## src/rtl/riscv_mem_arbiter.sv

```systemverilog
// Arbitrates one single-port memory between fetch and load/store, with per-side result buffers and an access watchdog.
// Define RISCV_ARB_FAIR_EN for round-robin grant when both sides are pending.
module riscv_mem_arbiter #(
  parameter int ADDR_W   = 32,
  parameter int DATA_W   = 32,
  parameter int MAX_WAIT = 15
) (
  input  logic              clk,
  input  logic              rst_n,
  input  logic              inst_ce_i,
  input  logic [ADDR_W-1:0] inst_addr_i,
  input  logic              inst_adv_i,
  output logic [DATA_W-1:0] inst_o,
  output logic              inst_stall_o,
  input  logic              data_ce_i,
  input  logic              data_we_i,
  input  logic [ADDR_W-1:0] data_addr_i,
  input  logic [DATA_W-1:0] data_wdata_i,
  input  logic              data_adv_i,
  output logic [DATA_W-1:0] data_rdata_o,
  output logic              data_stall_o,
  output logic              mem_req_o,
  output logic              mem_we_o,
  output logic [ADDR_W-1:0] mem_addr_o,
  output logic [DATA_W-1:0] mem_wdata_o,
  input  logic [DATA_W-1:0] mem_rdata_i,
  input  logic              mem_ack_i,
  output logic              err_o
);

  localparam int CW = (MAX_WAIT < 2) ? 1 : $clog2(MAX_WAIT + 1);
  localparam logic [CW-1:0] CNT_LAST = CW'(MAX_WAIT - 1);

  typedef enum logic [1:0] {IDLE, BUSY_I, BUSY_D} state_t;

  state_t            state;
  logic [CW-1:0]     cnt;
  logic              ibuf_valid;
  logic [ADDR_W-1:0] ibuf_addr;
  logic              dbuf_valid;
  logic [ADDR_W-1:0] dbuf_addr;
  logic              dbuf_we;
  logic              inst_hit;
  logic              data_hit;
  logic              grant_data;
  logic              done;
  logic [DATA_W-1:0] fill_data;

  assign inst_hit     = ibuf_valid && (ibuf_addr == inst_addr_i);
  assign data_hit     = dbuf_valid && (dbuf_addr == data_addr_i) && (dbuf_we == data_we_i);
  assign inst_stall_o = inst_ce_i && !inst_hit;
  assign data_stall_o = data_ce_i && !data_hit;

  // Timeout is the edge where the counter would reach MAX_WAIT; an ack on that cycle still wins.
  assign done      = mem_ack_i || (cnt == CNT_LAST);
  assign fill_data = (mem_ack_i && !mem_we_o) ? mem_rdata_i : '0;

`ifdef RISCV_ARB_FAIR_EN
  logic last_data;
  assign grant_data = data_stall_o && (!inst_stall_o || !last_data);
`else
  assign grant_data = data_stall_o;
`endif

  always_ff @(posedge clk or negedge rst_n) begin
    if (!rst_n) begin
      state        <= IDLE;
      cnt          <= '0;
      mem_req_o    <= 1'b0;
      mem_we_o     <= 1'b0;
      mem_addr_o   <= '0;
      mem_wdata_o  <= '0;
      err_o        <= 1'b0;
      ibuf_valid   <= 1'b0;
      ibuf_addr    <= '0;
      inst_o       <= '0;
      dbuf_valid   <= 1'b0;
      dbuf_addr    <= '0;
      dbuf_we      <= 1'b0;
      data_rdata_o <= '0;
`ifdef RISCV_ARB_FAIR_EN
      last_data    <= 1'b0;
`endif
    end else begin
      if (inst_adv_i && inst_hit) ibuf_valid <= 1'b0;
      if (data_adv_i && data_hit) dbuf_valid <= 1'b0;
      case (state)
        IDLE: begin
          if (grant_data) begin
            mem_addr_o  <= data_addr_i;
            mem_we_o    <= data_we_i;
            mem_wdata_o <= data_wdata_i;
            mem_req_o   <= 1'b1;
            state       <= BUSY_D;
`ifdef RISCV_ARB_FAIR_EN
            last_data   <= 1'b1;
`endif
          end else if (inst_stall_o) begin
            mem_addr_o  <= inst_addr_i;
            mem_we_o    <= 1'b0;
            mem_req_o   <= 1'b1;
            state       <= BUSY_I;
`ifdef RISCV_ARB_FAIR_EN
            last_data   <= 1'b0;
`endif
          end
        end
        default: begin
          if (done) begin
            if (!mem_ack_i) err_o <= 1'b1;
            if (state == BUSY_I) begin
              ibuf_valid <= 1'b1;
              ibuf_addr  <= mem_addr_o;
              inst_o     <= fill_data;
            end else begin
              dbuf_valid   <= 1'b1;
              dbuf_addr    <= mem_addr_o;
              dbuf_we      <= mem_we_o;
              data_rdata_o <= fill_data;
            end
            mem_req_o <= 1'b0;
            cnt       <= '0;
            state     <= IDLE;
          end else begin
            cnt <= cnt + 1'b1;
          end
        end
      endcase
    end
  end

endmodule

```

## config.mk

```make
export PLATFORM = asap7
export DESIGN_NAME = riscv_mem_arbiter
export DESIGN_NICKNAME = d
export VERILOG_FILES = /design/src/rtl/riscv_mem_arbiter.sv
export SDC_FILE = /design/constraint.sdc
export NUM_CORES = 1
export LEC_CHECK = 0
export BUFFER_PORTS_ARGS = -buffer_cell BUFx2_ASAP7_75t_R
export CAP_MARGIN = 25
export CORE_ASPECT_RATIO = 1.4
export CORE_MARGIN = 1
export CORE_UTILIZATION = 45
export CORNER = BC
export DETAILED_ROUTE_END_ITERATION = 12
export GPL_ROUTABILITY_DRIVEN = 0
export PLACE_DENSITY = 0.77
export SLEW_MARGIN = 40
export SYNTH_ARGS = -nofsm -noshare
export SYNTH_HDL_FRONTEND = slang
export SYNTH_SLANG_ARGS = --single-unit
```

## constraint.sdc

```tcl
# times in ps, capacitances in fF
create_clock -name clk -period 230 [get_ports clk]
set_input_delay 11.5 -clock clk [delete_from_list [all_inputs] [get_ports clk]]
set_output_delay 11.5 -clock clk [all_outputs]
set_load 1 [all_outputs]
```

==> results of run 1 <==
-- layout by cell type, fill, tap and decap left out, types with 19 or more instances in the layout --
cell type | synthesis | routed
XOR2x2 | 19 | 19
AO32x1 | 66 | 66
AO21x1 | 107 | 107
OA21x2 | 66 | 66
BUFx3 | 3 | 108
BUFx6f | 3 | 21
AND3x1 | 68 | 68
AND2x2 | 72 | 70
INVx1 | 145 | 145
BUFx2 | 59 | 604
TIEHIx1 | 1 | 204
NAND2x1 | 78 | 76
DFFASRHQNx1 | 204 | 204
-- critical path: stages, from the launching register on --
cell	delay, ps
DFFASRHQNx1	51
AO22x1	23
AO221x1	22
OR4x1	26
OR5x1	34
AND2x4	19
BUFx6f	13
BUFx6f	12
OAI21x1	14
BUFx6f	17
BUFx6f	16
AO32x1	20
-- flip-flops by register name, indices dropped and copies added, names as in the netlist, 2 cells and up --
register	cells
state	2
mem_wdata_o	32
cnt	4
inst_o	32
data_rdata_o	32
dbuf_addr	32
mem_addr_o	32
ibuf_addr	32
-- path summary, 6_finish.rpt --
| path | start | end | cells past startpoint |
|---|---|---|---|
| worst max-delay path | dbuf_addr[29] | mem_addr_o[17] | 11 |
| worst min-delay path | inst_addr_i[1] | mem_addr_o[1] | 5 |
| worst max register to register | dbuf_addr[29] | mem_addr_o[17] | 11 |
| worst min register to register | err_o | err_o | 1 |
| max in group asynchronous | rst_n | dbuf_addr[25] | 5 |
| min in group asynchronous | rst_n | mem_addr_o[13] | 5 |
-- per-layer routing --
layer  vias up  GRT usage  share of wire
M7           -          0              0
M6           0          0              0
M5           0     0.0458          0.051
M4         193     0.0327           0.13
M3        1400      0.320           0.54
M2        7393      0.284           0.28
M1        4974          -              -
-- area by class of cell --
| class | count | area share |
|---|---|---|
| clock buffers | 16 | 0.0196 |
| inverters | 145 | 0.0287 |
| tie cells | 204 | 0.0404 |
| well taps | 158 | 0.0209 |
| repair buffers | 745 | 0.269 |
| multi-input cells | 587 | 0.269 |
| flip-flops and latches | 204 | 0.351 |
| clock inverters | 4 | 0.00172 |
-- cell families after synthesis --
group / share of synthesized area
buffers and inverters: 0.0767
flip-flops: 0.523
other: 0.000296
AND/OR/NAND/NOR: 0.167
XOR/XNOR: 0.0380
AO/OA/AOI/OAI: 0.195
-- per-stage QoR --
stage	instance area (um^2)	worst slack (ps)	utilization	instances	TNS (ps)
global route	221	-57.8	0.677	2063	-2854
CTS	219	-52.3	0.671	2053	-2330
global placement	187	-31.5	0.573	1675	-1242
floorplan	157	-24.3	-	1205	-797
finish	221	-55.3	0.677	2063	-2653
detailed placement	187	-35.3	0.573	1675	-1316
-- power by group through the flow --
stage	registers [mW]	clock network (mW)	logic, mW
after global routing	2.56	1.06	3.68
after floorplan	2.54	0	2.10
after global placement	2.54	0	3.23
after CTS	2.52	1.02	3.48
after detailed placement	2.56	0	3.25
final	2.53	1.02	3.55
-- timing repair --
item | in CTS | in global routing
hold buffers | 338 | 0
endpoints found under the hold margin | 176 | 0
endpoints found under the setup margin | 68 | 120
gates cloned | 9 | 0
setup buffers | 12 | 12
gates resized for setup | 35 | 19
pin swaps | 34 | 42
==> out/summary.txt, run 1 <==
count of standard-cell rows -> 79
wire length per cell after detailed routing -> 2.34 um
number of failing hold endpoints at the final stage -> 0
kind of start point of the critical path -> flop
overall die width -> 17.3 um
total global-route track usage -> 0.141
library cells used by synthesis -> 32
dpl hpwl -> 3150 um
highest attainable clock frequency -> 3500 MHz
sequential area share after synthesis -> 0.523
worst reg2reg setup slack -> -55 ps
area of the mapped netlist -> 148 um^2
average footprint of a synthesized cell -> 0.148 um^2
run status -> finished with violations
crit path max fanout -> 11
number of CTS-inserted buffers -> 12
Clock Tree Root -> BUFx8
Period Utilization, post-route -> 1.24
maximum clock path buffer count -> 3
cell taking the most area after synthesis -> DFFASRHQNx1
Post-Route WL -> 4820 um
Fin Clk Skew -> 6.87 ps
Switching Fraction -> 0.336
Ports -> 269
Least-Margin Pin Slew -> 144 ps
critical path start-end classification -> reg -> reg
first-iteration detailed-routing DRC count -> 284
Pre-antenna DRT Iters -> 4
proportion of netlist area held by the largest area contributor -> 0.523
max-slew violation total from the final report -> 0
final setup slack of the worst path -> -55.3 ps
minimum period implied by the final worst setup slack -> 285 ps
area of the multi-input gates -> 59.5 um^2
class of the tightest hold or removal check -> in -> reg
clock slew at the register clock pins of the worst setup and hold paths -> 16 ps
commonest register cell after synthesis -> DFFASRHQNx1
instance count of the mapped netlist -> 1002
worst slew margin relative to its limit -> 0.550
category of the worst setup path capture point -> flop
routed length on M2 -> 1340 um
storage element area -> 77.3 um^2
H-tree lvl count -> 1
setup repair after global routing missed its margin -> yes
internal power -> 4.72 mW
Arr. time, crit path -> 333 ps
most frequently used cell type in the post-synthesis netlist -> DFFASRHQNx1
total setup violations reported at the end of the flow -> 71
commonest cells in the netlist -> DFFASRHQNx1 (204), INVx1 (145), AO21x1 (107)
max_cap viols -> 0
vertical die dimension -> 23.4 um
required time reported for the critical path endpoint -> 277 ps
power after layout -> 7.11 mW
vias -> 13960
area grow syn2layout -> 49.3%
register bit count reported by yosys -> 204
switching power summed over all nets -> 2.39 mW
areal power density over the cells -> 32200 mW/mm^2
Die Outline Area -> 406 um^2
total number of clock tree sinks -> 204
maximum number of pins on one net before global-route repair -> 54
violations in the final reports -> negative setup slack
combinational cell fraction of total power -> 0.500
net total in the final layout -> 2035
number of warning messages in the yosys log -> 1
residual DRC count -> 0
dominant cells by area after synthesis -> DFFASRHQNx1 (52%), AO21x1 (6.3%), AO32x1 (5.2%)
Post-Route Hold Slack -> 3.30 ps
M4 Routed Length -> 638 um
Core ar. -> 326 um^2
starting density of the core -> 0.453
wire length of the first global-routing pass -> 7290 um
number of buffer cells added on primary ports -> 268
vias in the first global route -> 13229
proportion of register bits with asynchronous set or reset after synthesis -> 1.00
peak supply drop -> 0.0162 V
total inserted antenna cells -> 0
number of nets with antenna violations after detailed routing -> 0
GR Overflow Total -> 0
M3 wirelength from detailed routing -> 2590 um
TritonCTS clock tree -> built
Via density -> 6.77
FILL cells -> 1423
fraction of power consumed by the clock network -> 0.144
Clk Latency, worst-skew pair -> 62 ps
leakage -> 114 nW
power share of the sequential group -> 0.356
ratio of cells with drive above 1 in the final layout -> 0.504
Note: power is estimated with default switching activity, not from simulation.
==> inputs of run 2 (changes only) <==
--- a/config.mk
+++ b/config.mk
@@ -13,7 +13,7 @@
 export CORNER = BC
 export DETAILED_ROUTE_END_ITERATION = 12
 export GPL_ROUTABILITY_DRIVEN = 0
-export PLACE_DENSITY = 0.77
+export PLACE_DENSITY = 0.75
 export SLEW_MARGIN = 40
 export SYNTH_ARGS = -nofsm -noshare
 export SYNTH_HDL_FRONTEND = slang
==> constraint.sdc (replaced) <==
# times in ps, capacitances in fF
create_clock -name clk -period 350 [get_ports clk]
set_input_delay 17.5 -clock clk [delete_from_list [all_inputs] [get_ports clk]]
set_output_delay 17.5 -clock clk [all_outputs]
set_load 1 [all_outputs]
==> run 2 against run 1 <==
Effect of this change: the run now ends clean; clock power is 36% lower; die area unchanged; global-route usage fell by 1.8 points; sequential cell count did not move; sequential share of layout area up 3.7 points; total power shrank 39%; register-to-register slack improved by 80 ps; non-clock buffer count down 228; combinational power fell by 45%; critical path depth down 4; routed wire length decreased by 12%; highest routed layer unchanged.
==> out/summary.txt, run 2 (same netlist as run 1, synthesis figures left out) <==
run status -> complete, no violations
vertical die dimension -> 23.4 um
total number of clock tree sinks -> 204
minimum period implied by the final worst setup slack -> 332 ps
Period Utilization, post-route -> 0.948
area of the multi-input gates -> 59.2 um^2
Worst path max stage delay -> 52 ps
number of resized instances in the post-cts repair step -> 0
category of the worst setup path capture point -> output pin
critical path start-end classification -> reg -> out
Least-Margin Pin Slew -> 159 ps
Fin Clk Skew -> 7.49 ps
required time reported for the critical path endpoint -> 333 ps
H-tree lvl count -> 1
ordered list of cells on the worst path -> AO22x1 > AO221x1 > OR4x1 > OR5x1 > AND2x2 > BUFx3 > BUFx2
wire length per cell after detailed routing -> 2.32 um
total global-route track usage -> 0.122
number of CTS-inserted buffers -> 12
kind of start point of the critical path -> flop
Core ar. -> 326 um^2
worst slew margin relative to its limit -> 0.504
class of the tightest hold or removal check -> in -> async
max_cap viols -> 0
storage element area -> 77.3 um^2
total inserted antenna cells -> 0
leakage -> 97.1 nW
wire length of the first global-routing pass -> 6410 um
top library cells by usage in the layout, fill and taps aside -> BUFx2 (497), DFFASRHQNx1 (204), TIEHIx1 (204), INVx1 (145), AO21x1 (107)
areal power density over the cells -> 21500 mW/mm^2
buffers plus inverters on the worst setup path -> 2
post-layout instance area -> 200 um^2
Fin Setup TNS -> 0 ps
vias in the first global route -> 11510
DP Cell Count -> 1585
placed inst area -> 178 um^2
Post-Route Hold Slack -> 0.868 ps
master of the slowest instance on the critical path -> DFFASRHQNx1
Die Outline Area -> 406 um^2
Clock Tree Root -> BUFx8
Post-Route WL -> 4260 um
most common cell after layout, fill and taps aside -> BUFx2
overall die width -> 17.3 um
number of buffer cells added on primary ports -> 268
Ports -> 269
peak supply drop -> 0.00780 V
ratio of cells with drive above 1 in the final layout -> 0.435
TritonCTS clock tree -> built
clock slew at the register clock pins of the worst setup and hold paths -> 14 ps
maximum clock path buffer count -> 3
dominant delay contributor by cell family on the critical path -> simple AND/OR/NAND/NOR gates
dpl hpwl -> 2960 um
total setup violations reported at the end of the flow -> 0
net total in the final layout -> 1807
FILL cells -> 1605
non-filler instance count after layout -> 1835
area grow syn2layout -> 35.0%
number of failing hold endpoints at the final stage -> 0
setup repair after global routing missed its margin -> no
starting density of the core -> 0.453
highest attainable clock frequency -> 3010 MHz
GR Overflow Total -> 0
first-iteration detailed-routing DRC count -> 279
Via density -> 6.97
crit path max fanout -> 34
Arr. time, crit path -> 314 ps
vias -> 12788
Clk Latency, worst-skew pair -> 63 ps
residual DRC count -> 0
max-slew violation total from the final report -> 0
number of nets with antenna violations after detailed routing -> 0
Pre-antenna DRT Iters -> 4
maximum number of pins on one net before global-route repair -> 65
count of standard-cell rows -> 79
-- run 2: changes by cell type in the layout (fill, tap and decap cells not counted), moves of 2 or more --
cell | before | now
AND2x2 | 70 | 72
AND2x4 | 2 | 0
BUFx12f | 7 | 0
BUFx2 | 604 | 497
BUFx3 | 108 | 14
BUFx4f | 3 | 0
BUFx6f | 21 | 7
INVx5 | 2 | 0
-- run 2: worst min-delay path, stage by stage --
cell and delay (ps):
BUFx2 10, BUFx2 11, BUFx2 11, BUFx4 30
-- run 2: final timing paths --
check | cells after the start | slack [ps] | startpoint | endpoint
worst max-delay path | 7 | 18 | dbuf_addr[29] | data_stall_o
worst min-delay path | 4 | 0.9 | rst_n | dbuf_addr[8]
worst max register to register | 9 | 25 | ibuf_addr[27] | mem_addr_o[12]
worst min register to register | 1 | 39 | err_o | err_o
max in group asynchronous | 6 | 239 | rst_n | inst_o[10]
min in group clk | 5 | 1 | data_wdata_i[21] | mem_wdata_o[21]
-- run 2: per-stage QoR --
stage                util  worst slack, ps  total power, mW
floorplan               -             87.6             3.05
global placement    0.546             68.5             3.56
detailed placement  0.546             65.5             3.57
CTS                 0.610             32.4             4.28
global route        0.612             14.5             4.42
finish              0.612             18.3             4.30
-- run 2: per-layer routing --
layer	routed length, um	vias to the layer above	GRT usage
M1	-	4518	-
M2	1300	6881	0.262
M3	2210	1214	0.267
M4	557	175	0.0314
M5	198	0	0.0357
M6	0	0	0
M7	0	-	0
-- run 2: layout make-up --
cell class / count / share of cell area
Inverter: 145 / 0.0318
Tap cell: 158 / 0.0231
Clock inverter: 2 / 0.000804
Multi-Input combinational cell: 587 / 0.296
Sequential cell: 204 / 0.387
Clock buffer: 18 / 0.0218
Tie cell: 204 / 0.0447
Timing Repair Buffer: 517 / 0.194
-- run 2: report_power, final --
group | switching [mW] | internal, mW | total [mW]
registers | 0.268 | 1.43 | 1.70
clock network | 0.305 | 0.345 | 0.650
logic | 0.883 | 1.07 | 1.95
total | 1.46 | 2.84 | 4.30
-- run 2: timing repair --
| item | 4_1_cts | 5_1_grt |
|---|---|---|
| setup buffers | 0 | 0 |
| setup endpoints to repair | 0 | 0 |
| hold buffers | 224 | 3 |
| endpoints found under the hold margin | 192 | 31 |
==> inputs of run 3 (changes only) <==
--- a/config.mk
+++ b/config.mk
@@ -5,15 +5,16 @@
 export SDC_FILE = /design/constraint.sdc
 export NUM_CORES = 1
 export LEC_CHECK = 0
+export ABC_AREA = 1
 export BUFFER_PORTS_ARGS = -buffer_cell BUFx2_ASAP7_75t_R
 export CAP_MARGIN = 25
 export CORE_ASPECT_RATIO = 1.4
 export CORE_MARGIN = 1
-export CORE_UTILIZATION = 45
+export CORE_UTILIZATION = 60
 export CORNER = BC
 export DETAILED_ROUTE_END_ITERATION = 12
 export GPL_ROUTABILITY_DRIVEN = 0
-export PLACE_DENSITY = 0.75
+export PLACE_DENSITY = 0.93
 export SLEW_MARGIN = 40
 export SYNTH_ARGS = -nofsm -noshare
 export SYNTH_HDL_FRONTEND = slang
==> run 3 against run 2 <==
Effect of this change: via count up 13%; synthesized cell count increased by 13%; global-route usage up 4.4 points; register-to-register slack gained 27 ps; routed wire length rose by 17%; setup slack better by 33 ps; core utilization is 26 points higher; maximum frequency rose by 11%; clock skew shrank 1.4 ps; critical path type is now reg -> reg.
==> out/summary.txt, run 3 <==
run status -> complete, no violations
area of the mapped netlist -> 157 um^2
average footprint of a synthesized cell -> 0.138 um^2
wire length of the first global-routing pass -> 7080 um
FF-to-FF End -> mem_wdata_o[14]
overall die width -> 15.6 um
FILL cells -> 806
Pre-antenna DRT Iters -> 4
most frequently used cell type in the post-synthesis netlist -> INVx1
dominant delay contributor by cell family on the critical path -> simple AND/OR/NAND/NOR gates
required time reported for the critical path endpoint -> 404 ps
Fin Setup TNS -> 0 ps
GR Overflow Total -> 0
starting density of the core -> 0.609
clock slew at the register clock pins of the worst setup and hold paths -> 13 ps
max-slew violation total from the final report -> 0
Post-Route WL -> 4990 um
area of the multi-input gates -> 65.2 um^2
number of failing hold endpoints at the final stage -> 0
Clock Tree Root -> BUFx4
total number of clock tree sinks -> 204
setup repair after global routing missed its margin -> no
vias -> 14461
instance count of the mapped netlist -> 1133
ratio of cells with drive above 1 in the final layout -> 0.408
total global-route track usage -> 0.167
dpl hpwl -> 2540 um
wire length per cell after detailed routing -> 2.30 um
most common cell after layout, fill and taps aside -> BUFx2
Worst path max stage delay -> 52 ps
dominant cells by area after synthesis -> DFFASRHQNx1 (49%), NOR2x1 (9.1%), AO21x1 (7.4%)
end point of the critical path -> mem_wdata_o[14]
register bit count reported by yosys -> 204
Arr. time, crit path -> 352 ps
Fin Clk Skew -> 6.07 ps
Ports -> 269
storage element area -> 77.3 um^2
commonest register cell after synthesis -> DFFASRHQNx1
category of the worst setup path capture point -> flop
utilization after layout -> 0.870
area fraction in and, or, nand and nor cells after synthesis -> 0.216
leakage -> 113 nW
top library cells by usage in the layout, fill and taps aside -> BUFx2 (698), INVx1 (221), DFFASRHQNx1 (204), TIEHIx1 (204), NOR2x1 (160)
class of the tightest hold or removal check -> in -> reg
first-iteration detailed-routing DRC count -> 359
Hold Crit Depth -> 7
Stages on worst setup path -> 13
max_cap viols -> 0
synthesized-area fraction occupied by adder cells -> 0
maximum number of pins on one net before global-route repair -> 99
commonest cells in the netlist -> INVx1 (221), DFFASRHQNx1 (204), NOR2x1 (162)
number of warning messages in the yosys log -> 1
library cells used by synthesis -> 22
combinational family with the most area after synthesis -> simple AND/OR/NAND/NOR gates
buffers plus inverters on the worst setup path -> 3
share of the synthesized netlist area taken by xor and xnor gates -> 0.0697
residual DRC count -> 0
number of CTS-inserted buffers -> 22
proportion of register bits with asynchronous set or reset after synthesis -> 1.00
vias in the first global route -> 13366
library cell appearing most often on the critical path -> NAND2x1
kind of start point of the critical path -> flop
share of the synthesized area in compound gates (AO/OA/AOI/OAI) -> 0.131
maximum clock path buffer count -> 3
TritonCTS clock tree -> built
Critical Path Source -> dbuf_addr[7]
highest attainable clock frequency -> 3350 MHz
H-tree lvl count -> 1
Clk Latency, worst-skew pair -> 72 ps
net total in the final layout -> 2156
number of nets with antenna violations after detailed routing -> 0
Least-Margin Pin Slew -> 195 ps
minimum period implied by the final worst setup slack -> 298 ps
peak supply drop -> 0.00534 V
Core ar. -> 257 um^2
critical path start-end classification -> reg -> reg
ordered list of cells on the worst path -> XOR2x2 > NAND2x1 > NOR2x1 > NAND2x1 > NOR2x1 > NAND2x1 > OAI21x1 > NOR2x2 > BUFx3 > NAND2x1 > BUFx2 > OAI21x1 > BUFx2
total setup violations reported at the end of the flow -> 0
count of standard-cell rows -> 70
Via density -> 6.65
Die Outline Area -> 330 um^2
r2r worst-path depth -> 13
worst slew margin relative to its limit -> 0.389
master of the slowest instance on the critical path -> DFFASRHQNx1
areal power density over the cells -> 18100 mW/mm^2
crit path max fanout -> 15
vertical die dimension -> 21.1 um
sequential area share after synthesis -> 0.494
proportion of netlist area held by the largest area contributor -> 0.494
critical register-to-register path startpoint -> dbuf_addr[7]
worst reg2reg setup slack -> 52 ps
area grow syn2layout -> 42.9%
Period Utilization, post-route -> 0.853
total inserted antenna cells -> 0
number of buffer cells added on primary ports -> 268
cell taking the most area after synthesis -> DFFASRHQNx1
-- run 3: cell count changes in the layout (fill, tap and decap cells not counted), sizes merged, moves of 66 or more --
cell / change
AND2: -66
NOR2: +146
INV: +74
OAI21: +68
AO32: -66
BUF: +216
-- run 3: metrics by stage --
step	cell area [um^2]	cells	total power [mW]	setup WS, ps	hold slack (ps)
floorplan	165	1336	2.60	117	0.597
global placement	187	1713	2.98	88.6	28.3
CTS	219	2104	3.89	60.7	-23.7
global route	224	2174	4.14	43.0	0.426
finish	224	2174	4.06	51.6	1.34
detailed placement	187	1713	3.02	82.6	28.5
-- run 3: routing by layer --
metal	track usage	wire [um]	up-vias
M1	-	-	5005
M2	0.324	1250	7513
M3	0.378	2700	1638
M4	0.0457	734	303
M5	0.0611	301	2
M6	0	1	0
M7	0	0	-
-- run 3: how the worst min path moves through the flow --
stage / from / end / slack (ps)
5_1_grt: inst_addr_i[6] / mem_addr_o[6] / 0.4
6_report: inst_addr_i[12] / mem_addr_o[12] / 1
2_1_floorplan: rst_n / cnt[0] / 0.6
3_5_place_dp: mem_ack_i / err_o / 29
3_3_place_gp: mem_ack_i / err_o / 28
4_1_cts: inst_addr_i[18] / mem_addr_o[18] / -24
-- run 3: what timing repair did --
action                    in CTS  in global routing
hold buffers                 353                 70
hold endpoints to repair     216                 19
setup buffers                  0                  0
gates resized for setup        0                  0
-- run 3: where the power goes --
group          internal (mW)  switching [mW]  leakage, nW
combinational          0.931           0.916         85.6
clock                  0.409           0.318         4.84
sequential              1.25           0.231         22.6
-- run 3: kinds of logic (layout without fill, tap and decap cells) --
kind of cell,Yosys count,in the layout
simple gates,378,378
buf+inv,274,972
flops,204,204
compound gates,208,208
xor+xnor,68,68
other cells,1,204
-- run 3: area by class of cell --
cell class	count	area share
tie cells	204	0.0399
inverters	221	0.0432
clock buffers	38	0.0256
repair buffers	713	0.236
flip-flops and latches	204	0.346
well taps	140	0.0183
multi-input cells	654	0.292
-- run 3: worst reg2reg max path, stage delays in order (launching register included) --
cell	delay (ps)
DFFASRHQNx1	52
XOR2x2	28
NAND2x1	9
NOR2x1	11
NAND2x1	12
NOR2x1	11
NAND2x1	11
OAI21x1	17
NOR2x2	34
BUFx3	46
NAND2x1	11
BUFx2	16
OAI21x1	6
BUFx2	16
